<file path="src/rtl/line_scanout_if.sv">
// Line-buffer port bundle between the scan-out reader and the ping-pong RAM.
// The master side issues the read address and the clear-behind-read write.
interface line_scanout_if;
  logic [10:0] LB_ReadAddr;   // {bank, x}
  logic [31:0] LB_ReadData;   // {R12,G12,B8}, valid 1 clk after address
  logic [10:0] LB_WriteAddr;  // clear-behind-read address
  logic [31:0] LB_WriteData;  // background word
  logic        LB_we;         // clear write enable

  modport master (
    output LB_ReadAddr,
    input  LB_ReadData,
    output LB_WriteAddr,
    output LB_WriteData,
    output LB_we
  );

  modport slave (
    input  LB_ReadAddr,
    output LB_ReadData,
    input  LB_WriteAddr,
    input  LB_WriteData,
    input  LB_we
  );
endinterface

</file>
<file path="src/rtl/line_scanout.sv">
// Read side of the ping-pong pixel line buffer: raster timing generator,
// bank reader with clear-behind-read, and the nextLine/nextFrame strobes
// that steer the rasteriser's bank polarity.
module line_scanout #(
  parameter int unsigned H_ACTIVE = 640,
  parameter int unsigned H_FP     = 16,
  parameter int unsigned H_SYNC   = 96,
  parameter int unsigned H_BP     = 48,
  parameter int unsigned V_ACTIVE = 480,
  parameter int unsigned V_FP     = 10,
  parameter int unsigned V_SYNC   = 2,
  parameter int unsigned V_BP     = 33,
  parameter int unsigned CLK_DIV  = 4,
  parameter bit          SYNC_NEG = 1'b1,
  parameter logic [31:0] BG_COLOR = 32'h0
) (
  input  logic               clk100,
  input  logic               rst_n,
  line_scanout_if.master     lb,
  output logic               nextLine,
  output logic               nextFrame,
  output logic               hsync,
  output logic               vsync,
  output logic               de,
  output logic [23:0]        rgb
);

  localparam int unsigned H_TOTAL = H_ACTIVE + H_FP + H_SYNC + H_BP;
  localparam int unsigned V_TOTAL = V_ACTIVE + V_FP + V_SYNC + V_BP;
  localparam int unsigned DIV_W   = $clog2(CLK_DIV);

  localparam logic [DIV_W-1:0] DIV_LAST = DIV_W'(CLK_DIV - 1);
  localparam logic [9:0] H_ACT    = 10'(H_ACTIVE);
  localparam logic [9:0] H_LAST   = 10'(H_TOTAL - 1);
  localparam logic [9:0] HS_START = 10'(H_ACTIVE + H_FP);
  localparam logic [9:0] HS_END   = 10'(H_ACTIVE + H_FP + H_SYNC);
  localparam logic [9:0] V_ACT    = 10'(V_ACTIVE);
  localparam logic [9:0] V_ACT_M1 = 10'(V_ACTIVE - 1);
  localparam logic [9:0] V_PRE    = 10'(V_TOTAL - 2);
  localparam logic [9:0] V_LAST   = 10'(V_TOTAL - 1);
  localparam logic [9:0] VS_START = 10'(V_ACTIVE + V_FP);
  localparam logic [9:0] VS_END   = 10'(V_ACTIVE + V_FP + V_SYNC);

  logic [DIV_W-1:0] div_q, div_d;
  logic [9:0]       hcnt_q, hcnt_d;
  logic [9:0]       vcnt_q, vcnt_d;
  logic             rd_bank_q, rd_bank_d;
  logic             fetch_q, fetch_d;
  logic [10:0]      wr_addr_q, wr_addr_d;
  logic [23:0]      hold_q, hold_d;
  logic             act_p_q, act_p_d;
  logic             hs_p_q, hs_p_d;
  logic             vs_p_q, vs_p_d;
  logic             de_q, de_d;
  logic [23:0]      rgb_q, rgb_d;
  logic             hsync_q, hsync_d;
  logic             vsync_q, vsync_d;
  logic             next_line_q, next_line_d;
  logic             next_frame_q, next_frame_d;

  logic pe;
  logic active;
  logic h_sync_on;
  logic v_sync_on;
  logic unused_low_colour_bits;

  assign pe        = (div_q == DIV_LAST);
  assign active    = (hcnt_q < H_ACT) && (vcnt_q < V_ACT);
  assign h_sync_on = (hcnt_q >= HS_START) && (hcnt_q < HS_END);
  assign v_sync_on = (vcnt_q >= VS_START) && (vcnt_q < VS_END);

  // The low colour bits are dropped when narrowing 12-bit channels to 8.
  assign unused_low_colour_bits = ^{lb.LB_ReadData[23:20], lb.LB_ReadData[11:8]};

  // Next-state: pixel divider, raster counters, fetch/clear, output pipeline, strobes
  always_comb begin
    div_d        = pe ? '0 : div_q + DIV_W'(1);
    hcnt_d       = hcnt_q;
    vcnt_d       = vcnt_q;
    rd_bank_d    = rd_bank_q;
    fetch_d      = pe && active;
    wr_addr_d    = wr_addr_q;
    hold_d       = hold_q;
    act_p_d      = act_p_q;
    hs_p_d       = hs_p_q;
    vs_p_d       = vs_p_q;
    de_d         = de_q;
    rgb_d        = rgb_q;
    hsync_d      = hsync_q;
    vsync_d      = vsync_q;
    next_line_d  = 1'b0;
    next_frame_d = 1'b0;

    // Read data lands one clk after the address; capture it in the RGB8 layout.
    if (fetch_q) begin
      hold_d = {lb.LB_ReadData[31:24], lb.LB_ReadData[19:12], lb.LB_ReadData[7:0]};
    end

    if (pe) begin
      if (hcnt_q == H_LAST) begin
        hcnt_d = '0;
        vcnt_d = (vcnt_q == V_LAST) ? '0 : vcnt_q + 10'd1;
      end else begin
        hcnt_d = hcnt_q + 10'd1;
      end

      // Counters move on this edge, so the clear address is latched here.
      wr_addr_d = {rd_bank_q, hcnt_q};

      // Stage 1 records this pixel's qualifiers; stage 2 shows the previous pixel,
      // whose data has reached hold_q by now.
      act_p_d = active;
      hs_p_d  = h_sync_on;
      vs_p_d  = v_sync_on;
      de_d    = act_p_q;
      rgb_d   = act_p_q ? hold_q : '0;
      hsync_d = hs_p_q ^ SYNC_NEG;
      vsync_d = vs_p_q ^ SYNC_NEG;

      if (hcnt_q == H_ACT) begin
        if (vcnt_q == V_PRE) begin
          next_frame_d = 1'b1;
          rd_bank_d    = 1'b0;
        end else if ((vcnt_q == V_LAST) || (vcnt_q < V_ACT_M1)) begin
          next_line_d = 1'b1;
          rd_bank_d   = ~rd_bank_q;
        end
      end
    end
  end

  // State registers with synchronous active-low reset
  always_ff @(posedge clk100) begin
    if (!rst_n) begin
      div_q        <= '0;
      hcnt_q       <= '0;
      vcnt_q       <= '0;
      rd_bank_q    <= 1'b0;
      fetch_q      <= 1'b0;
      wr_addr_q    <= '0;
      hold_q       <= '0;
      act_p_q      <= 1'b0;
      hs_p_q       <= 1'b0;
      vs_p_q       <= 1'b0;
      de_q         <= 1'b0;
      rgb_q        <= '0;
      hsync_q      <= SYNC_NEG;
      vsync_q      <= SYNC_NEG;
      next_line_q  <= 1'b0;
      next_frame_q <= 1'b0;
    end else begin
      div_q        <= div_d;
      hcnt_q       <= hcnt_d;
      vcnt_q       <= vcnt_d;
      rd_bank_q    <= rd_bank_d;
      fetch_q      <= fetch_d;
      wr_addr_q    <= wr_addr_d;
      hold_q       <= hold_d;
      act_p_q      <= act_p_d;
      hs_p_q       <= hs_p_d;
      vs_p_q       <= vs_p_d;
      de_q         <= de_d;
      rgb_q        <= rgb_d;
      hsync_q      <= hsync_d;
      vsync_q      <= vsync_d;
      next_line_q  <= next_line_d;
      next_frame_q <= next_frame_d;
    end
  end

  assign lb.LB_ReadAddr  = {rd_bank_q, hcnt_q};
  assign lb.LB_WriteAddr = wr_addr_q;
  assign lb.LB_WriteData = BG_COLOR;
  assign lb.LB_we        = fetch_q;

  assign nextLine  = next_line_q;
  assign nextFrame = next_frame_q;
  assign hsync     = hsync_q;
  assign vsync     = vsync_q;
  assign de        = de_q;
  assign rgb       = rgb_q;

endmodule

</file>
<file path="src/flat_wrapper.sv">
// flat-port wrapper written by rule: the top's interface ports become plain ports
module line_scanout_flat 
#(
  parameter int unsigned H_ACTIVE = 640,
  parameter int unsigned H_FP     = 16,
  parameter int unsigned H_SYNC   = 96,
  parameter int unsigned H_BP     = 48,
  parameter int unsigned V_ACTIVE = 480,
  parameter int unsigned V_FP     = 10,
  parameter int unsigned V_SYNC   = 2,
  parameter int unsigned V_BP     = 33,
  parameter int unsigned CLK_DIV  = 4,
  parameter bit          SYNC_NEG = 1'b1,
  parameter logic [31:0] BG_COLOR = 32'h0
)
  (clk100, rst_n, nextLine, nextFrame, hsync, vsync, de, rgb, lb_LB_ReadAddr, lb_LB_ReadData, lb_LB_WriteAddr, lb_LB_WriteData, lb_LB_we);
  line_scanout_if lb_i ();
  input  logic clk100;
  input  logic rst_n;
  output logic nextLine;
  output logic nextFrame;
  output logic hsync;
  output logic vsync;
  output logic de;
  output logic [23:0] rgb;
  output wire logic [$bits(lb_i.LB_ReadAddr)-1:0] lb_LB_ReadAddr;
  input wire logic [$bits(lb_i.LB_ReadData)-1:0] lb_LB_ReadData;
  output wire logic [$bits(lb_i.LB_WriteAddr)-1:0] lb_LB_WriteAddr;
  output wire logic [$bits(lb_i.LB_WriteData)-1:0] lb_LB_WriteData;
  output wire logic [$bits(lb_i.LB_we)-1:0] lb_LB_we;
  assign lb_LB_ReadAddr = lb_i.LB_ReadAddr;
  assign lb_i.LB_ReadData = lb_LB_ReadData;
  assign lb_LB_WriteAddr = lb_i.LB_WriteAddr;
  assign lb_LB_WriteData = lb_i.LB_WriteData;
  assign lb_LB_we = lb_i.LB_we;
  line_scanout #(.H_ACTIVE(H_ACTIVE), .H_FP(H_FP), .H_SYNC(H_SYNC), .H_BP(H_BP), .V_ACTIVE(V_ACTIVE), .V_FP(V_FP), .V_SYNC(V_SYNC), .V_BP(V_BP), .CLK_DIV(CLK_DIV), .SYNC_NEG(SYNC_NEG), .BG_COLOR(BG_COLOR)) u_core (.clk100(clk100), .rst_n(rst_n), .lb(lb_i), .nextLine(nextLine), .nextFrame(nextFrame), .hsync(hsync), .vsync(vsync), .de(de), .rgb(rgb));
endmodule
</file>
<file path="config.mk">
export PLATFORM = ihp-sg13g2
export DESIGN_NAME = line_scanout_flat
export DESIGN_NICKNAME = d
export VERILOG_FILES = /design/src/rtl/line_scanout_if.sv /design/src/rtl/line_scanout.sv /design/src/flat_wrapper.sv
export SDC_FILE = /design/constraint.sdc
export NUM_CORES = 1
export LEC_CHECK = 0
export ABC_AREA = 1
export ABC_CLOCK_PERIOD_IN_PS = 3080
export BUFFER_PORTS_ARGS = -buffer_cell sg13g2_buf_2
export CORE_MARGIN = 22
export CORE_UTILIZATION = 38
export DETAILED_ROUTE_END_ITERATION = 8
export SETUP_SLACK_MARGIN = 0.05
export SLEW_MARGIN = 20
export SYNTH_ARGS = -nofsm -noshare
export SYNTH_HDL_FRONTEND = slang
export SYNTH_SLANG_ARGS = --single-unit
export TNS_END_PERCENT = 10
</file>
<file path="constraint.sdc">
create_clock -name clk100 -period 3.08 [get_ports clk100]
set_clock_uncertainty 0.15 [all_clocks]
set_input_delay 0.462 -clock clk100 [delete_from_list [all_inputs] [get_ports clk100]]
set_output_delay 0.462 -clock clk100 [all_outputs]
set_load 0.005 [all_outputs]
</file>
Word-level counts from Yosys, hierarchy flattened
Cells that the tools add are included.
Widths: inputs -> output; s select.
{"block": "op_classes", "n_addsub": 3, "multipliers": 0, "div": 0, "order_cmp": 7, "n_eq_ne": 5, "shifts": 0, "n_mux": 7, "bitwise": 6, "n_reduce_logical": 11}
{"operator": "$eq 10x10->1 const B", "n": 4}
{"operator": "$lt 10x9->1 const B", "n": 3}
{"operator": "$mux 24", "n": 1}
{"operator": "$add 10x1->10 const B", "n": 2}
{"operator": "$lt 10x10->1 const B", "n": 2}
{"operator": "$mux 10", "n": 2}
{"operator": "$ge 10x10->1 const B", "n": 1}
{"operator": "$ge 10x9->1 const B", "n": 1}
{"operator": "$not 1->1", "n": 6}
{"operator": "$reduce_and 3->1", "n": 2}
{"operator": "$logic_and 1x1->1", "n": 4}
{"operator": "$mux 1", "n": 4}
{"operator": "$reduce_or 4->1", "n": 1}
{"operator": "$add 2x1->2 const B", "n": 1}
{"operator": "$eq 2x2->1 const B", "n": 1}
{"operator": "$reduce_and 2->1", "n": 1}
{"operator": "$reduce_bool 2->1", "n": 1}
{"operator": "$reduce_or 2->1", "n": 1}
{"operator": "$logic_or 1x1->1", "n": 1}
{"block": "totals", "regBits": 91, "latchBits": 0, "ramBits": 0, "mem_bits_ro": 0, "input_bits": 34, "out_inout_bits": 84, "wordCells": 55, "mem_count": 0}

Depth between registers and ports, before layout
Gate-level depths: netlist of the first run.
{"block": "depth", "depth_word": 4, "depth_mapped": 9, "mapped_depth_nobuf": 9}

Least setup slack after synthesis of the first run
No wires, ideal clock.
{"block": "synth_timing", "kind": "in2reg", "startpoint": "in rst_n", "endpoint": "reg u_core.rgb_q[0], in the netlist u_core.rgb[0]", "setup_ps": 128, "arrival_time_ps": 1047, "t_required_ps": 2802, "path_slack_ps": 1755, "cell_stages": 6, "n_path_buf": 2, "cell_sequence": "buf_2 > inv_4 > nor2_2 > nand2_2 > buf_2 > o21ai_1"}
{"element": "from (decl)", "line": "flat_wrapper.sv:19", "text": "input logic rst_n;"}
{"element": "to (signal assigned)", "line": "line_scanout.sv:163", "text": "rgb_q <= rgb_d;"}
{"element": "to (decl)", "line": "line_scanout.sv:55", "text": "logic [23:0] rgb_q, rgb_d;"}

Final worst setup path of the first run
{"block": "layout_timing", "startpoint": "reg u_core.div_q[0]", "endpoint": "reg u_core.rgb_q[16], in the netlist u_core.rgb[16]"}
{"block": "layout_between", "elab_chain_len": 1}
{"element": "from (decl)", "line": "line_scanout.sv:44", "text": "logic [DIV_W-1:0] div_q, div_d;"}
{"element": "from (signal assigned)", "line": "line_scanout.sv:152", "text": "div_q <= div_d;"}
{"element": "$eq 2x2->1", "line": "line_scanout.sv:67", "text": "assign pe = (div_q == DIV_LAST);"}
Every way passes these cells.
A chain may end at the register's enable or synchronous reset.

==> results of run 1 <==
==> per-stage QoR <==
step | instances | utilization | hold WS, ns | area, um2
detailed placement | 627 | 0.4650 | 0.1269 | 8838
CTS | 649 | 0.5058 | 0.1338 | 9615
floorplan | 577 | - | 0.1075 | 8344
global route | 649 | 0.5058 | 0.1412 | 9615
global placement | 627 | 0.4650 | 0.1182 | 8838
finish | 649 | 0.5058 | 0.1363 | 9615
==> final cells by class <==
type,count,share of cell area
clock inverters,5,0.002831
inverters,55,0.03284
multi-input cells,259,0.2404
clock buffers,17,0.07794
repair buffers,99,0.08945
flip-flops and latches,91,0.4637
tie cells,123,0.09285
==> registers in the layout, summed over array words and instances (netlist names), 2 cells and up <==
signal	flops
u_core.hold_q	24
u_core.rgb	24
u_core.lb.LB_WriteAddr	11
u_core.hcnt_q	10
u_core.vcnt_q	10
u_core.div_q	2
==> cell usage after synthesis, drive strengths merged (3+ instances only) <==
library cell	n	area share
nor3	16	0.024
nor4	3	0.0073
o21ai	67	0.081
buf	49	0.049
xnor2	4	0.0078
inv	55	0.042
nor2b	11	0.014
a21oi	33	0.040
dfrbpq	91	0.60
nand3	14	0.017
nor2	31	0.033
nand2	69	0.069
a22oi	3	0.0044
==> layer usage <==
| layer | vias up | global-route usage | wire length [um] | share of wire |
|---|---|---|---|---|
| Metal5 | - | 0 | 2 | 0.00014 |
| Metal3 | 32 | 0.09268 | 6520 | 0.46 |
| Metal2 | 1346 | 0.1392 | 7572 | 0.53 |
| Metal4 | 2 | 0 | 119 | 0.0084 |
| Metal1 | 1772 | - | - | - |
==> power by group <==
part	internal (uW)	switching, uW
sequential	1620	3.99
combinational	21.1	54.3
clock	781	357
total	2420	416
==> cells in the final DEF, fill, tap and decap left out <==
master and instances:
sg13g2_a21o_1 1, sg13g2_a21oi_1 33, sg13g2_a22oi_1 3, sg13g2_and2_1 1, sg13g2_and3_1 2, sg13g2_buf_1 21, sg13g2_buf_16 16, sg13g2_buf_2 78
sg13g2_buf_8 1, sg13g2_dfrbpq_1 91, sg13g2_inv_1 55, sg13g2_inv_2 3, sg13g2_inv_4 2, sg13g2_nand2_1 65, sg13g2_nand2_2 4, sg13g2_nand2b_1 2
sg13g2_nand3_1 14, sg13g2_nand4_1 1, sg13g2_nor2_1 25, sg13g2_nor2_2 6, sg13g2_nor2b_1 10, sg13g2_nor2b_2 1, sg13g2_nor3_1 11, sg13g2_nor3_2 5
sg13g2_nor4_1 1, sg13g2_nor4_2 2, sg13g2_o21ai_1 67, sg13g2_or2_1 1, sg13g2_tiehi 91, sg13g2_tielo 32, sg13g2_xnor2_1 4
==> critical path, delay by kind of cell (launching register included) <==
kind	cells	cell delay (ns)
DFF	1	0.19
and+or+nand+nor	3	0.43
buffers and inverters	4	0.63
AOI/OAI and AO/OA	1	0.05
==> worst max-delay path by stage <==
| stage | depth (start not counted) | startpoint | end |
|---|---|---|---|
| final | 8 | u_core.div_q[0]$_SDFF_PP0_ | u_core.rgb[16]$_SDFFE_PN0P_ |
| after global routing | 8 | u_core.div_q[0]$_SDFF_PP0_ | u_core.rgb[16]$_SDFFE_PN0P_ |
| after CTS | 8 | u_core.div_q[0]$_SDFF_PP0_ | u_core.rgb[16]$_SDFFE_PN0P_ |
| after detailed placement | 8 | rst_n | u_core.rgb[17]$_SDFFE_PN0P_ |
| after global placement | 8 | rst_n | u_core.rgb[11]$_SDFFE_PN0P_ |
| after floorplan | 6 | rst_n | u_core.rgb[0]$_SDFFE_PN0P_ |
==> kinds of logic (layout without fill, tap and decap cells) <==
logic type,count (synthesis),in the layout,share of synthesized area
compound gates,104,104,0.1276
flops,91,91,0.5971
xor+xnor,4,4,0.007777
buf+inv,104,176,0.09137
other cells,2,123,0.001944
simple gates,151,151,0.1742
==> metrics.txt, run 1 <==
# TYPE chip_impl_metric gauge
chip_impl_info{name="run_status",value="finished with violations"} 1
chip_impl_info{name="failing_checks",value="fanout limit"} 1
chip_impl_metric{name="peakVddDrop",unit="mV"} 5.970
chip_impl_metric{name="via_density",unit=""} 4.857
chip_impl_metric{name="die_height",unit="um"} 184.2
chip_impl_info{name="r2r-start",value="u_core.div_q[0]$_SDFF_PP0_"} 1
chip_impl_info{name="post_synth_top_flop",value="sg13g2_dfrbpq_1"} 1
chip_impl_metric{name="netlist_instances",unit=""} 456
chip_impl_metric{name="fin_crit_sh",unit=""} 0.5221
chip_impl_metric{name="initial_antenna_violation_count",unit=""} 0
chip_impl_metric{name="tritoncts_buffer_count",unit=""} 17
chip_impl_metric{name="design_power_total",unit="uW"} 2835
chip_impl_metric{name="std_cell_rows",unit=""} 36
chip_impl_metric{name="first_global_vias",unit=""} 3273
chip_impl_metric{name="r2r_setup_slack",unit="ns"} 1.47
chip_impl_metric{name="post-place-ws",unit="ns"} 1.201
chip_impl_info{name="holdPathEnd",value="u_core.lb.LB_WriteAddr[6]$_SDFFE_PN0P_"} 1
chip_impl_info{name="clock_tree.root_cell",value="sg13g2_buf_8"} 1
chip_impl_metric{name="yosys.cell_types.count",unit=""} 29
chip_impl_metric{name="syn_avg_cell_area",unit="um2"} 16.37
chip_impl_metric{name="power-per-cell-area",unit="mW/mm2"} 294.9
chip_impl_metric{name="slew_violations",unit=""} 0
chip_impl_metric{name="cts.sink_count",unit=""} 91
chip_impl_metric{name="drcViolationCount",unit=""} 0
chip_impl_metric{name="seqCellArea",unit="mm2"} 0.004458
chip_impl_info{name="startpoint_of_the_worst_hold_path",value="u_core.lb.LB_WriteAddr[6]$_SDFFE_PN0P_"} 1
chip_impl_metric{name="setup-tns-final",unit="ns"} 0
chip_impl_metric{name="cts-htree-levels",unit=""} 4
chip_impl_metric{name="route.antenna.remaining_nets",unit=""} 0
chip_impl_metric{name="crit_path_max_fanout",unit=""} 8
chip_impl_metric{name="power.static_leakage",unit="uW"} 0.6385
chip_impl_metric{name="yosysSeqAreaShare",unit=""} 0.5971
chip_impl_metric{name="fill_cells",unit=""} 1088
chip_impl_metric{name="core_region_area",unit="mm2"} 0.01901
chip_impl_metric{name="drt-total-wl",unit="mm"} 14.22
chip_impl_info{name="crit_path_top_delay_cell",value="sg13g2_nor2_1"} 1
chip_impl_metric{name="holdBufCountCts",unit=""} 0
chip_impl_metric{name="timing.critical_path.slowest_cell_delay",unit="ns"} 0.21
chip_impl_metric{name="global_route.overflow_total",unit=""} 0
chip_impl_metric{name="maxClockFrequency",unit="MHz"} 621.9
chip_impl_info{name="tritoncts",value="done"} 1
chip_impl_metric{name="worst_skew_pair.late_latency",unit="ns"} 0.30
chip_impl_metric{name="final_setup_violating_endpoints",unit=""} 0
chip_impl_metric{name="worstMarginPinSlew",unit="ns"} 0.2681
chip_impl_metric{name="tap-cell-count",unit=""} 0
chip_impl_metric{name="pin_count",unit=""} 118
chip_impl_metric{name="fin_ws",unit="ns"} 1.472
chip_impl_metric{name="global_routing_usage_summed_across_all_routing_layers",unit=""} 0.05665
chip_impl_metric{name="num_vias",unit=""} 3152
chip_impl_metric{name="chipWidth",unit="um"} 184.2
chip_impl_metric{name="fanout_violations",unit=""} 1
chip_impl_metric{name="data_required_time_at_the_worst_endpoint",unit="ns"} 3.08
chip_impl_metric{name="yosys_warnings",unit=""} 1
chip_impl_metric{name="max-clock-path-buffers",unit=""} 2
chip_impl_metric{name="hold_viol",unit=""} 0
chip_impl_metric{name="cts.reportedPaths.clkPinSlew",unit="ns"} 0.03
chip_impl_metric{name="ys_ff_latch",unit=""} 91
chip_impl_metric{name="worstPathArrival",unit="ns"} 1.61
chip_impl_metric{name="dp_hpwl",unit="mm"} 11.40
chip_impl_metric{name="period_minus_slack",unit="ns"} 1.608
chip_impl_info{name="hp-class",value="flip-flop to flip-flop"} 1
chip_impl_metric{name="timing.max_cap.violations",unit=""} 0
chip_impl_metric{name="layout-drive-gt1-share",unit=""} 0.1818
chip_impl_metric{name="cts-resized-gates",unit=""} 0
chip_impl_metric{name="port-buffer-count",unit=""} 77
chip_impl_metric{name="routed_wire_length_per_instance",unit="um"} 21.90
chip_impl_metric{name="area_of_combinational_cells_with_multiple_inputs",unit="mm2"} 0.002312
chip_impl_info{name="crit_chain",value="nand2_2 > inv_2 > nor2_1 > buf_2 > buf_1 > buf_1 > nand2_1 > o21ai_1"} 1
chip_impl_info{name="timing.critical_path.to_type",value="flip-flop"} 1
chip_impl_metric{name="hold_path_depth",unit=""} 2
chip_impl_metric{name="reg2reg_depth",unit=""} 8
chip_impl_metric{name="cts.repair_timing.setup_buffer_count",unit=""} 0
chip_impl_metric{name="firstDrtPassIters",unit=""} 4
chip_impl_info{name="critical_path.reg2reg.endpoint",value="u_core.rgb[16]$_SDFFE_PN0P_"} 1
chip_impl_metric{name="floorplan.initialDensity",unit=""} 0.3928
chip_impl_metric{name="syn_area",unit="mm2"} 0.007466
chip_impl_metric{name="die_area",unit="mm2"} 0.03392
chip_impl_metric{name="slew_headroom",unit=""} 0.8931
chip_impl_metric{name="number_of_antenna_repair_diodes",unit=""} 0
chip_impl_metric{name="grt_start_max_net_pins",unit=""} 17
chip_impl_metric{name="fin_nets",unit=""} 680
chip_impl_metric{name="drt_first_iter_violations",unit=""} 85
chip_impl_info{name="cp-start-kind",value="flip-flop"} 1
chip_impl_info{name="timing.setup.critical_path_class",value="flip-flop to flip-flop"} 1
chip_impl_info{name="critical-path-top-cell-by-count",value="sg13g2_buf_1"} 1
chip_impl_info{name="grt_setup_unrepaired",value="no"} 1
chip_impl_metric{name="place_congestion",unit=""} 0.5331
chip_impl_metric{name="layout_area_growth_over_synthesis",unit="%"} 28.77
chip_impl_metric{name="grt_pass1_wl",unit="mm"} 21.56
Note: power is estimated with default switching activity, not from simulation.
==> run 2: changes to the inputs <==
ABC_CLOCK_PERIOD_IN_PS = 1500   (was 3080)
clock period = 1.5 ns   (was 3.08 ns; I/O delays follow)
==> run 2 against run 1 <==
  * The run still ends with fanout limit unresolved
  * Clock-buffer cell count is the same
  * Die area stayed put
  * Global-route usage up 0.17 points
  * Sequential power up 110%
  * Design area rose by 3.8%
  * Non-clock buffer count up 26
  * Hold slack got worse by 0.13 ns
==> metrics.txt, run 2 (same netlist as run 1, synthesis figures left out) <==
# TYPE chip_impl_metric gauge
chip_impl_info{name="run_status",value="finished with violations"} 1
chip_impl_info{name="failing_checks",value="fanout limit"} 1
chip_impl_metric{name="postLayoutCoreUtil",unit=""} 0.5249
chip_impl_metric{name="chipWidth",unit="um"} 184.2
chip_impl_metric{name="layout_area_growth_over_synthesis",unit="%"} 33.63
chip_impl_metric{name="setup-tns-final",unit="ns"} 0
chip_impl_info{name="timing.critical_path.to_type",value="flip-flop"} 1
chip_impl_info{name="tritoncts",value="done"} 1
chip_impl_metric{name="period_minus_slack",unit="ns"} 1.333
chip_impl_metric{name="port-buffer-count",unit=""} 77
chip_impl_metric{name="pin_count",unit=""} 118
chip_impl_metric{name="placed_cell_area",unit="mm2"} 0.008876
chip_impl_metric{name="peakVddDrop",unit="mV"} 9.729
chip_impl_metric{name="die_area",unit="mm2"} 0.03392
chip_impl_metric{name="firstDrtPassIters",unit=""} 4
chip_impl_metric{name="std_cell_rows",unit=""} 36
chip_impl_metric{name="crit_path_max_fanout",unit=""} 7
chip_impl_info{name="layout_common_cells",value="sg13g2_dfrbpq_1, sg13g2_tiehi, sg13g2_buf_2"} 1
chip_impl_metric{name="fin_nets",unit=""} 706
chip_impl_metric{name="tap-cell-count",unit=""} 0
chip_impl_metric{name="hold_viol",unit=""} 0
chip_impl_metric{name="cts.reportedPaths.clkPinSlew",unit="ns"} 0.03
chip_impl_metric{name="slew_headroom",unit=""} 0.8795
chip_impl_metric{name="initial_antenna_violation_count",unit=""} 0
chip_impl_metric{name="worstMarginPinSlew",unit="ns"} 0.3022
chip_impl_info{name="cp-start-kind",value="flip-flop"} 1
chip_impl_metric{name="grt_start_max_net_pins",unit=""} 17
chip_impl_metric{name="power.static_leakage",unit="uW"} 0.6199
chip_impl_metric{name="cts.sink_count",unit=""} 91
chip_impl_info{name="clock_tree.root_cell",value="sg13g2_buf_8"} 1
chip_impl_metric{name="worst_skew_pair.late_latency",unit="ns"} 0.29
chip_impl_info{name="hp-class",value="primary input to flip-flop"} 1
chip_impl_metric{name="fin_crit_sh",unit=""} 0.8884
chip_impl_info{name="timing.setup.critical_path_class",value="flip-flop to flip-flop"} 1
chip_impl_info{name="grt_setup_unrepaired",value="yes"} 1
chip_impl_metric{name="final_setup_violating_endpoints",unit=""} 0
chip_impl_metric{name="drt_first_iter_violations",unit=""} 90
chip_impl_metric{name="drcViolationCount",unit=""} 0
chip_impl_metric{name="slew_violations",unit=""} 0
chip_impl_metric{name="num_vias",unit=""} 3238
chip_impl_metric{name="fin_hold_ws",unit="ns"} 0.01035
chip_impl_metric{name="data_required_time_at_the_worst_endpoint",unit="ns"} 1.52
chip_impl_metric{name="cts-htree-levels",unit=""} 4
chip_impl_metric{name="place_congestion",unit=""} 0.5342
chip_impl_metric{name="core_region_area",unit="mm2"} 0.01901
chip_impl_metric{name="die_height",unit="um"} 184.2
chip_impl_metric{name="timing.max_cap.violations",unit=""} 0
chip_impl_metric{name="first_global_vias",unit=""} 3347
chip_impl_metric{name="power-per-cell-area",unit="mW/mm2"} 586.2
chip_impl_metric{name="routed_wire_length_per_instance",unit="um"} 21.75
chip_impl_metric{name="fanout_violations",unit=""} 1
chip_impl_metric{name="fill_cells",unit=""} 1083
chip_impl_metric{name="number_of_antenna_repair_diodes",unit=""} 0
chip_impl_metric{name="floorplan.initialDensity",unit=""} 0.3928
chip_impl_metric{name="via_density",unit=""} 4.797
chip_impl_metric{name="design_power_total",unit="uW"} 5848
chip_impl_metric{name="drt-total-wl",unit="mm"} 14.68
chip_impl_metric{name="grt_pass1_wl",unit="mm"} 22.26
chip_impl_metric{name="max-clock-path-buffers",unit=""} 2
chip_impl_metric{name="layout-drive-gt1-share",unit=""} 0.1763
chip_impl_metric{name="global_route.overflow_total",unit=""} 0
chip_impl_metric{name="global_routing_usage_summed_across_all_routing_layers",unit=""} 0.05840
chip_impl_metric{name="post-route-cell-area",unit="mm2"} 0.009977
chip_impl_metric{name="maxClockFrequency",unit="MHz"} 750.4
chip_impl_metric{name="route.antenna.remaining_nets",unit=""} 0
chip_impl_metric{name="tritoncts_buffer_count",unit=""} 17
chip_impl_metric{name="worstPathArrival",unit="ns"} 1.35
chip_impl_metric{name="dp_hpwl",unit="mm"} 11.59
## run 2: cell count changes in the layout (fill, tap and decap cells not counted)
cell                  change
sg13g2_buf_1              +6
sg13g2_buf_2              +1
sg13g2_dlygate4sd3_1     +19
## run 2: cell type report
class / instances / area [um2] / share of cell area
clock buffers: 17 / 749.3 / 0.07510
clock inverters: 5 / 27.22 / 0.002728
inverters: 55 / 315.7 / 0.03164
multi-input cells: 259 / 2312 / 0.2317
flip-flops and latches: 91 / 4458 / 0.4468
tie cells: 123 / 892.7 / 0.08947
repair buffers: 125 / 1223 / 0.1226
## run 2: report_power, final
part,total [uW],switching [uW],internal (uW)
Sequential,3330,8.68,3320
Clock,2330,730,1600
Combinational,187,116,71.3
Total,5850,854,4990
## run 2: per-stage QoR
stage          setup slack (ns)  cells
2_1_floorplan            0.4119    577
3_3_place_gp             0.1641    632
3_5_place_dp             0.1401    632
4_1_cts                  0.1371    673
5_1_grt                 0.04859    675
6_report                 0.1674    675
## run 2: critical path, cell delays in order (launching register included)
cell and delay (ns):
sg13g2_dfrbpq_1 0.21, sg13g2_nand2_1 0.11, sg13g2_nor2_1 0.27, sg13g2_nand2_1 0.17, sg13g2_nand2_1 0.07, sg13g2_nand3_1 0.07
sg13g2_nor2b_1 0.07, sg13g2_nor2b_1 0.04, sg13g2_nor2b_1 0.05
## run 2: per-layer routing
layer   share of wire  up-vias  track usage  routed length (um)
Metal3           0.44       25      0.09463                6491
Metal1              -     1831            -                   -
Metal5              0        -            0                   0
Metal2           0.55     1382       0.1446                8058
Metal4         0.0090        0            0                 132
## run 2: path summary, 6_finish.rpt
kind | startpoint | slack (ns) | cells after the start | to
max reg2reg | u_core.vcnt_q[2]$_SDFFE_PN0P_ | 0.17 | 8 | u_core.vcnt_q[9]$_SDFFE_PN0P_
min reg2reg | u_core.lb.LB_WriteAddr[5]$_SDFFE_PN0P_ | 0.14 | 2 | u_core.lb.LB_WriteAddr[5]$_SDFFE_PN0P_
min | lb_LB_ReadData[19] | 0.01 | 3 | u_core.hold_q[15]$_SDFFE_PN0P_
max | u_core.vcnt_q[2]$_SDFFE_PN0P_ | 0.17 | 8 | u_core.vcnt_q[9]$_SDFFE_PN0P_
## run 2: timing repair
action | in CTS | in global routing
setup buffers | 0 | 2
gates resized for setup | 0 | 0
hold endpoints to repair | 19 | 0
hold buffers | 19 | 0
endpoints found under the setup margin | 0 | 3
